==> src/rtl/simplerisc_pkg.sv <==
// rtl/simplerisc_pkg.sv - shared opcodes, datapath width, FSM encoding and divide helper
// Purpose : common definitions for the execute stage and its sub-modules.
// Contents: XLEN, ALU opcode constants, exec FSM state type, signed div/mod helper
//           used by the single-cycle divide path.
package simplerisc_pkg;

   localparam int XLEN = 32;

   localparam logic [3:0] OP_ADD  = 4'd0;
   localparam logic [3:0] OP_SUB  = 4'd1;
   localparam logic [3:0] OP_AND  = 4'd2;
   localparam logic [3:0] OP_OR   = 4'd3;
   localparam logic [3:0] OP_XOR  = 4'd4;
   localparam logic [3:0] OP_SLT  = 4'd5;
   localparam logic [3:0] OP_SLL  = 4'd6;
   localparam logic [3:0] OP_SRL  = 4'd7;
   localparam logic [3:0] OP_SRA  = 4'd8;
   localparam logic [3:0] OP_PASS = 4'd9;
   localparam logic [3:0] OP_NOT  = 4'd10;
   localparam logic [3:0] OP_MUL  = 4'd11;
   localparam logic [3:0] OP_DIV  = 4'd12;
   localparam logic [3:0] OP_MOD  = 4'd13;

   typedef enum logic [1:0] {
      ST_IDLE = 2'd0,
      ST_DIV  = 2'd1,
      ST_HOLD = 2'd2
   } state_e;

   typedef struct packed {
      logic [XLEN-1:0] quo;
      logic [XLEN-1:0] rem;
   } divmod_t;

   // Signed divide on magnitudes so that 0x80000000 / -1 wraps to 0x80000000
   // instead of overflowing; divide by zero gives all-ones / dividend.
   function automatic divmod_t signed_divmod(input logic [XLEN-1:0] a,
                                             input logic [XLEN-1:0] b);
      divmod_t         r;
      logic [XLEN-1:0] ma, mb, uq, ur;
      ma = a[XLEN-1] ? -a : a;
      mb = b[XLEN-1] ? -b : b;
      uq = '0;
      ur = '0;
      if (b == '0) begin
         r.quo = '1;
         r.rem = a;
      end else begin
         uq    = ma / mb;
         ur    = ma % mb;
         r.quo = (a[XLEN-1] ^ b[XLEN-1]) ? -uq : uq;
         r.rem = a[XLEN-1] ? -ur : ur;
      end
      return r;
   endfunction

endpackage

==> src/rtl/exec_stage_alu.sv <==
// rtl/exec_stage_alu.sv - combinational ALU for all single-cycle opcodes
// Purpose : computes ADD/SUB/logic/SLT/shifts/PASS/NOT/MUL results.
// Ports   : op_i opcode, a_i/b_i operands, y_o result (0 for DIV/MOD and
//           unknown opcodes; the divide paths live in the stage).
module exec_stage_alu
   import simplerisc_pkg::*;
(
   input  logic [3:0]      op_i,
   input  logic [XLEN-1:0] a_i,
   input  logic [XLEN-1:0] b_i,
   output logic [XLEN-1:0] y_o
);

   always_comb begin
      y_o = '0;
      case (op_i)
         OP_ADD:  y_o = a_i + b_i;
         OP_SUB:  y_o = a_i - b_i;
         OP_AND:  y_o = a_i & b_i;
         OP_OR:   y_o = a_i | b_i;
         OP_XOR:  y_o = a_i ^ b_i;
         OP_SLT:  y_o = {{(XLEN-1){1'b0}}, ($signed(a_i) < $signed(b_i))};
         OP_SLL:  y_o = a_i << b_i[4:0];
         OP_SRL:  y_o = a_i >> b_i[4:0];
         OP_SRA:  y_o = $signed(a_i) >>> b_i[4:0];
         OP_PASS: y_o = b_i;
         OP_NOT:  y_o = ~b_i;
         OP_MUL:  y_o = a_i * b_i;
         default: y_o = '0;
      endcase
   end

endmodule

==> src/rtl/iter_divider.sv <==
// rtl/iter_divider.sv - 32-iteration restoring signed divider with abort
// Purpose : one quotient bit per cycle on operand magnitudes; signs applied
//           to the final step so results appear on the last iteration edge.
// Ports   : clk, rst (async, high); start_i loads a_i/b_i (b_i != 0);
//           abort_i cancels a running divide; done_o is high in the cycle
//           whose rising edge completes the last iteration, with quo_o/rem_o
//           carrying the signed results in that same cycle.
module iter_divider
   import simplerisc_pkg::*;
(
   input  logic            clk,
   input  logic            rst,
   input  logic            start_i,
   input  logic            abort_i,
   input  logic [XLEN-1:0] a_i,
   input  logic [XLEN-1:0] b_i,
   output logic            done_o,
   output logic [XLEN-1:0] quo_o,
   output logic [XLEN-1:0] rem_o
);

   logic            run_q;
   logic [4:0]      cnt_q;
   logic [XLEN-1:0] rem_q, quo_q, dvs_q;
   logic            neg_quo_q, neg_rem_q;

   logic [XLEN:0]   shift, diff;
   logic [XLEN-1:0] rem_d, quo_d;
   logic            qbit;

   // quo_q starts as the dividend magnitude; its MSB is shifted into the
   // partial remainder while quotient bits enter at the LSB.
   always_comb begin
      shift = {rem_q, quo_q[XLEN-1]};
      diff  = shift - {1'b0, dvs_q};
      qbit  = ~diff[XLEN];
      rem_d = qbit ? diff[XLEN-1:0] : shift[XLEN-1:0];
      quo_d = {quo_q[XLEN-2:0], qbit};
   end

   assign done_o = run_q && (cnt_q == 5'd31);
   assign quo_o  = neg_quo_q ? -quo_d : quo_d;
   assign rem_o  = neg_rem_q ? -rem_d : rem_d;

   always_ff @(posedge clk or posedge rst) begin
      if (rst) begin
         run_q     <= 1'b0;
         cnt_q     <= '0;
         rem_q     <= '0;
         quo_q     <= '0;
         dvs_q     <= '0;
         neg_quo_q <= 1'b0;
         neg_rem_q <= 1'b0;
      end else if (abort_i) begin
         run_q <= 1'b0;
      end else if (start_i) begin
         run_q     <= 1'b1;
         cnt_q     <= '0;
         rem_q     <= '0;
         quo_q     <= a_i[XLEN-1] ? -a_i : a_i;
         dvs_q     <= b_i[XLEN-1] ? -b_i : b_i;
         neg_quo_q <= a_i[XLEN-1] ^ b_i[XLEN-1];
         neg_rem_q <= a_i[XLEN-1];
      end else if (run_q) begin
         rem_q <= rem_d;
         quo_q <= quo_d;
         cnt_q <= cnt_q + 5'd1;
         if (cnt_q == 5'd31) begin
            run_q <= 1'b0;
         end
      end
   end

endmodule

==> src/rtl/exec_stage.sv <==
// rtl/exec_stage.sv - execute stage: ALU plus signed divide with valid/ready handshakes
// Purpose : accepts one op from decode, produces one registered result for
//           writeback. Macro EXEC_ITER_DIV_EN selects the 32-cycle iterative
//           divider; without it DIV/MOD finish in one cycle combinationally.
// Ports   : clk, rst (async, high), flush (sync kill);
//           in_valid/in_ready, in_op, in_a, in_b, in_rd  - issue side;
//           out_valid/out_ready, out_y, out_zero, out_rd - result side;
//           busy - high while a divide is iterating.
module exec_stage #(
   parameter int RD_W = 5,
   parameter int XLEN = 32
) (
   input  logic            clk,
   input  logic            rst,
   input  logic            flush,
   input  logic            in_valid,
   output logic            in_ready,
   input  logic [3:0]      in_op,
   input  logic [XLEN-1:0] in_a,
   input  logic [XLEN-1:0] in_b,
   input  logic [RD_W-1:0] in_rd,
   output logic            out_valid,
   input  logic            out_ready,
   output logic [XLEN-1:0] out_y,
   output logic            out_zero,
   output logic [RD_W-1:0] out_rd,
   output logic            busy
);

   import simplerisc_pkg::*;

   state_e          state_q;
   logic            out_valid_q, out_zero_q, mod_pend_q;
   logic [XLEN-1:0] out_y_q;
   logic [RD_W-1:0] out_rd_q, rd_pend_q;

   logic            accept, is_mod, is_divop, iter_start, div_done;
   logic [XLEN-1:0] alu_y, single_y, div_quo, div_rem, div_y;

   assign in_ready = (state_q == ST_IDLE) && (!out_valid_q || out_ready) && !flush;
   assign accept   = in_valid && in_ready;
   assign is_mod   = (in_op == OP_MOD);
   assign is_divop = (in_op == OP_DIV) || is_mod;

   exec_stage_alu u_alu (
      .op_i (in_op),
      .a_i  (in_a),
      .b_i  (in_b),
      .y_o  (alu_y)
   );

`ifdef EXEC_ITER_DIV_EN
   logic b_zero;
   assign b_zero     = (in_b == '0);
   assign iter_start = accept && is_divop && !b_zero;
   assign busy       = (state_q == ST_DIV);

   iter_divider u_div (
      .clk     (clk),
      .rst     (rst),
      .start_i (iter_start),
      .abort_i (flush),
      .a_i     (in_a),
      .b_i     (in_b),
      .done_o  (div_done),
      .quo_o   (div_quo),
      .rem_o   (div_rem)
   );

   // Only divide-by-zero reaches the single-cycle path here.
   always_comb begin
      single_y = alu_y;
      if (is_divop) begin
         single_y = is_mod ? in_a : '1;
      end
   end
`else
   divmod_t dm;
   assign dm         = signed_divmod(in_a, in_b);
   assign iter_start = 1'b0;
   assign div_done   = 1'b0;
   assign div_quo    = '0;
   assign div_rem    = '0;
   assign busy       = 1'b0;

   always_comb begin
      single_y = alu_y;
      if (is_divop) begin
         single_y = is_mod ? dm.rem : dm.quo;
      end
   end
`endif

   assign div_y = mod_pend_q ? div_rem : div_quo;

   assign out_valid = out_valid_q;
   assign out_y     = out_y_q;
   assign out_zero  = out_zero_q;
   assign out_rd    = out_rd_q;

   always_ff @(posedge clk or posedge rst) begin
      if (rst) begin
         state_q     <= ST_IDLE;
         out_valid_q <= 1'b0;
         out_y_q     <= '0;
         out_zero_q  <= 1'b0;
         out_rd_q    <= '0;
         rd_pend_q   <= '0;
         mod_pend_q  <= 1'b0;
      end else if (flush) begin
         // Flush beats both accept and output transfer.
         state_q     <= ST_IDLE;
         out_valid_q <= 1'b0;
      end else begin
         case (state_q)
            ST_IDLE: begin
               if (out_valid_q && out_ready) begin
                  out_valid_q <= 1'b0;
               end
               if (iter_start) begin
                  state_q    <= ST_DIV;
                  rd_pend_q  <= in_rd;
                  mod_pend_q <= is_mod;
               end else if (accept) begin
                  out_valid_q <= 1'b1;
                  out_y_q     <= single_y;
                  out_zero_q  <= (single_y == '0);
                  out_rd_q    <= in_rd;
               end
            end
            ST_DIV: begin
               if (div_done) begin
                  state_q     <= ST_HOLD;
                  out_valid_q <= 1'b1;
                  out_y_q     <= div_y;
                  out_zero_q  <= (div_y == '0);
                  out_rd_q    <= rd_pend_q;
               end
            end
            ST_HOLD: begin
               if (out_ready) begin
                  state_q     <= ST_IDLE;
                  out_valid_q <= 1'b0;
               end
            end
            default: state_q <= ST_IDLE;
         endcase
      end
   end

endmodule

==> config.mk <==
export PLATFORM = asap7
export DESIGN_NAME = exec_stage
export DESIGN_NICKNAME = d
export VERILOG_FILES = /design/src/rtl/simplerisc_pkg.sv /design/src/rtl/exec_stage_alu.sv /design/src/rtl/iter_divider.sv /design/src/rtl/exec_stage.sv
export SDC_FILE = /design/constraint.sdc
export NUM_CORES = 2
export LEC_CHECK = 0
export ABC_AREA = 1
export BUFFER_PORTS_ARGS = -buffer_cell BUFx2_ASAP7_75t_R
export CAP_MARGIN = 25
export CORE_ASPECT_RATIO = 1.1
export CORE_UTILIZATION = 50
export CORNER = TC
export CTS_CLUSTER_DIAMETER = 40
export CTS_CLUSTER_SIZE = 16
export DETAILED_ROUTE_END_ITERATION = 16
export HOLD_SLACK_MARGIN = 6.0
export PLACE_DENSITY = 0.74
export SLEW_MARGIN = 10
export SYNTH_ARGS = -nofsm -noshare
export SYNTH_HDL_FRONTEND = slang
export SYNTH_SLANG_ARGS = --single-unit
==> constraint.sdc <==
# times in ps, capacitances in fF
create_clock -name clk -period 9940 [get_ports clk]
set_input_delay 1988 -clock clk [delete_from_list [all_inputs] [get_ports clk]]
set_output_delay 1988 -clock clk [all_outputs]
set_load 10 [all_outputs]
==> results.py <==
metrics = {
    "setup_path": {
        "start_kind": "input pin",
        "worst_ep_required_time_ps": 9960,
        "crit_arrival_ps": 9804,
        "r2r-end": "out_zero",
        "rr_startpoint": "out_valid",
        "cp-end-kind": "flop",
        "critical_path_class": "in -> reg",
        "crit_path_frequent_cell": "OAI21x1",
        "path_max_fanout": 41,
        "max_stage_delay_ps": 51,
        "r2r_cells": 14,
        "rrSetupSlack_ps": 9501,
        "cp_slowest_cell": "XOR2x2",
    },
    "sta": {
        "finalCriticalPeriod_ps": 9784,
        "hold_viol": 0,
        "worst_pin_slew_ps": 245,
        "holdWs_ps": 58.4,
        "skew_ps": 1.65,
        "rsz0062_at_grt": "true",
        "tns_ps": 0,
        "fmax_ghz": 0.102,
        "final_max_slew_viol_count": 0,
        "slew_headroom_pct": 23.5,
        "setup_viol": 0,
        "finalCritPeriodShare_pct": 98.4,
    },
    "drt": {
        "drc": 0,
        "dr.first_iter.drc_count": 2369,
        "drt_wl_total_um": 52500,
        "drt-pass1-iter-count": 6,
        "ant_nets": 0,
        "routedWlPerCell_um": 3.08,
        "via_per_inst": 8.24,
        "routed-via-count": 140367,
    },
    "yosys": {
        "synth_area_leaders": "OAI21x1, AOI21x1, NAND2x1, NOR2x1, XOR2x2",
        "synth_top_area_cell": "OAI21x1",
        "synth_top_area_share_pct": 12.3,
        "synth-seq-cells": 39,
        "async_flop_share_pct": 100,
        "ys_types": 69,
        "yosysWarningCount": 1,
        "synth.most_common_cell": "INVx1",
        "avgSynthCellArea_um2": 0.107,
        "ys_top_cells_by_count": "INVx1, NAND2x1, NOR2x1, OAI21x1, AOI21x1",
        "ys_seq_area_share_pct": 0.864,
        "syn_inst": 15935,
        "synth_area_um2": 1710,
        "synth_top_flop_cell": "DFFASRHQNx1",
    },
    "floorplanning": {
        "initial_core_util_pct": 50.3,
        "core_um2": 3400,
        "fp.dieArea_um2": 3660,
        "io_pins": 119,
        "die_w_um": 57.8,
        "die_h_um": 63.3,
        "rows": 226,
    },
    "layout": {
        "num_antenna_cells": 0,
        "nNetsFinal": 16852,
        "utilization_pct": 50.6,
        "synthToLayoutAreaGrowth_pct": 0.607,
        "final_layout_size_suffix_gt1_share_pct": 27.5,
    },
    "place": {
        "gp_congestion": 0.736,
        "hpwl_um": 42800,
        "portBuffers": 117,
    },
    "worst_hold_path": {
        "hold_end": "out_y[0]",
        "min_from": "out_y[0]",
        "min_delay_path_depth": 1,
        "worstHoldPathType": "reg -> reg",
    },
    "cts": {
        "cts_tree": "done",
        "numCtsBuffers": 5,
        "clock_path_buffers": 2,
        "cts_root_buf": "BUFx16f",
        "cts.sinks": 39,
        "clk_latency_ps": 40,
        "path_clk_slew_ps": 11,
        "h-tree-depth": 2,
    },
    "global_route": {
        "grt_use_total_pct": 16.4,
        "grt_first_pass_wirelength_um": 73700,
        "gr-total-overflow": 0,
        "grt_pass1_vias": 122329,
        "grt_max_degree": 67,
    },
    "power_and_ir_drop": {
        "max-vdd-ir-drop_uv": 771,
        "power_density_nw_per_um2": 536,
        "power.leakage_nw": 1340,
    },
    "flow_run": {
        "cap_violations": 0,
    },
    "status": {
        "status": "finished clean",
    },
}
-- registers in the layout, summed over array words and instances, names as in the netlist --
| signal | count |
|---|---|
| out_y | 32 |
| out_rd | 5 |
| out_valid | 1 |
| out_zero | 1 |
-- final cells by class --
| cell class | instances | area, um^2 |
|---|---|---|
| Fill cell | 17798 | 1680 |
| Tie cell | 40 | 1.75 |
| Tap cell | 680 | 19.8 |
| Inverter | 2603 | 118 |
| Clock inverter | 1 | 0.0729 |
| Multi-Input combinational cell | 12574 | 1450 |
| Sequential cell | 39 | 14.8 |
| Clock buffer | 7 | 1.98 |
| Timing Repair Buffer | 1099 | 112 |
-- how the worst max path moves through the flow --
stage                 start  endpoint  slack [ps]  depth (start not counted)
floorplan           in_b[3]  out_zero         132                        320
global placement    in_b[2]  out_zero        -234                        319
detailed placement  in_b[2]  out_zero        -324                        321
CTS                 in_b[2]  out_zero           2                        324
global route        in_b[7]  out_zero         -40                        333
finish              in_b[2]  out_zero         156                        319
-- metrics by stage --
step	instance area, um^2	std cells	total power [mW]	setup slack [ps]
global placement	1660	16539	0.881	-234
CTS	1670	16604	0.900	2.13
detailed placement	1660	16539	0.887	-324
finish	1720	17043	0.922	156
global route	1720	17043	0.956	-39.8
floorplan	1710	15973	0.794	132
-- critical path: cells and delay by family --
kind / cells / cell delay, ps
and+or+nand+nor: 160 / 3602
AOI/OAI and AO/OA: 89 / 2038
buffers and inverters: 59 / 1498
xor gates and xnor gates: 7 / 284
adders and majority gates: 4 / 106
-- where the power goes --
group	switching (mW)	internal [mW]	total [mW]
clock	0.00202	0.00427	0.00629
combinational	0.546	0.362	0.910
sequential	0.000596	0.00599	0.00659
total	0.549	0.372	0.922
-- logic make-up after synthesis --
| family | after synthesis | share of synthesized area, % |
|---|---|---|
| AOI/OAI and AO/OA | 4659 | 30.9 |
| xor gates and xnor gates | 811 | 7.61 |
| adders and majority gates | 465 | 5.35 |
| buffers and inverters | 3329 | 14.8 |
| DFF | 39 | 0.864 |
| other | 2 | 0.00511 |
| and+or+nand+nor | 6630 | 40.5 |
-- metal layers --
layer / vias to the layer above / GRT usage [%] / wire length (um)
M1: 50584 / - / -
M2: 76292 / 32.1 / 13900
M3: 11413 / 34.6 / 26100
M4: 1902 / 6.22 / 8670
M5: 148 / 6.45 / 3560
M6: 28 / 0.102 / 147
M7: - / 0.315 / 132
-- placed cells by master (no fill, tap or decap), drive strengths merged, types with 35 or more instances in the layout --
cell,count
OAI21,1809
AO221,67
OR3,81
INV,2604
NAND2,2437
TIEHI,39
AOI21,1801
OA211,35
XNOR2,74
AND2,904
AND3,201
MAJ,53
BUF,1106
XOR2,737
NOR3,249
OA21,214
NOR2,2205
AO32,40
AO21,626
NAND3,504
DFFASRHQN,39
FA,412
-- what timing repair did --
action                                  in CTS  in global routing
setup buffers                               50                396
gates cloned                                 7                 43
pin swaps                                   19                247
hold buffers                                 0                  0
endpoints found under the setup margin      33                 33
endpoints found under the hold margin        0                  0
gates resized for setup                     62                326
Power figures use the tool's default switching activity.
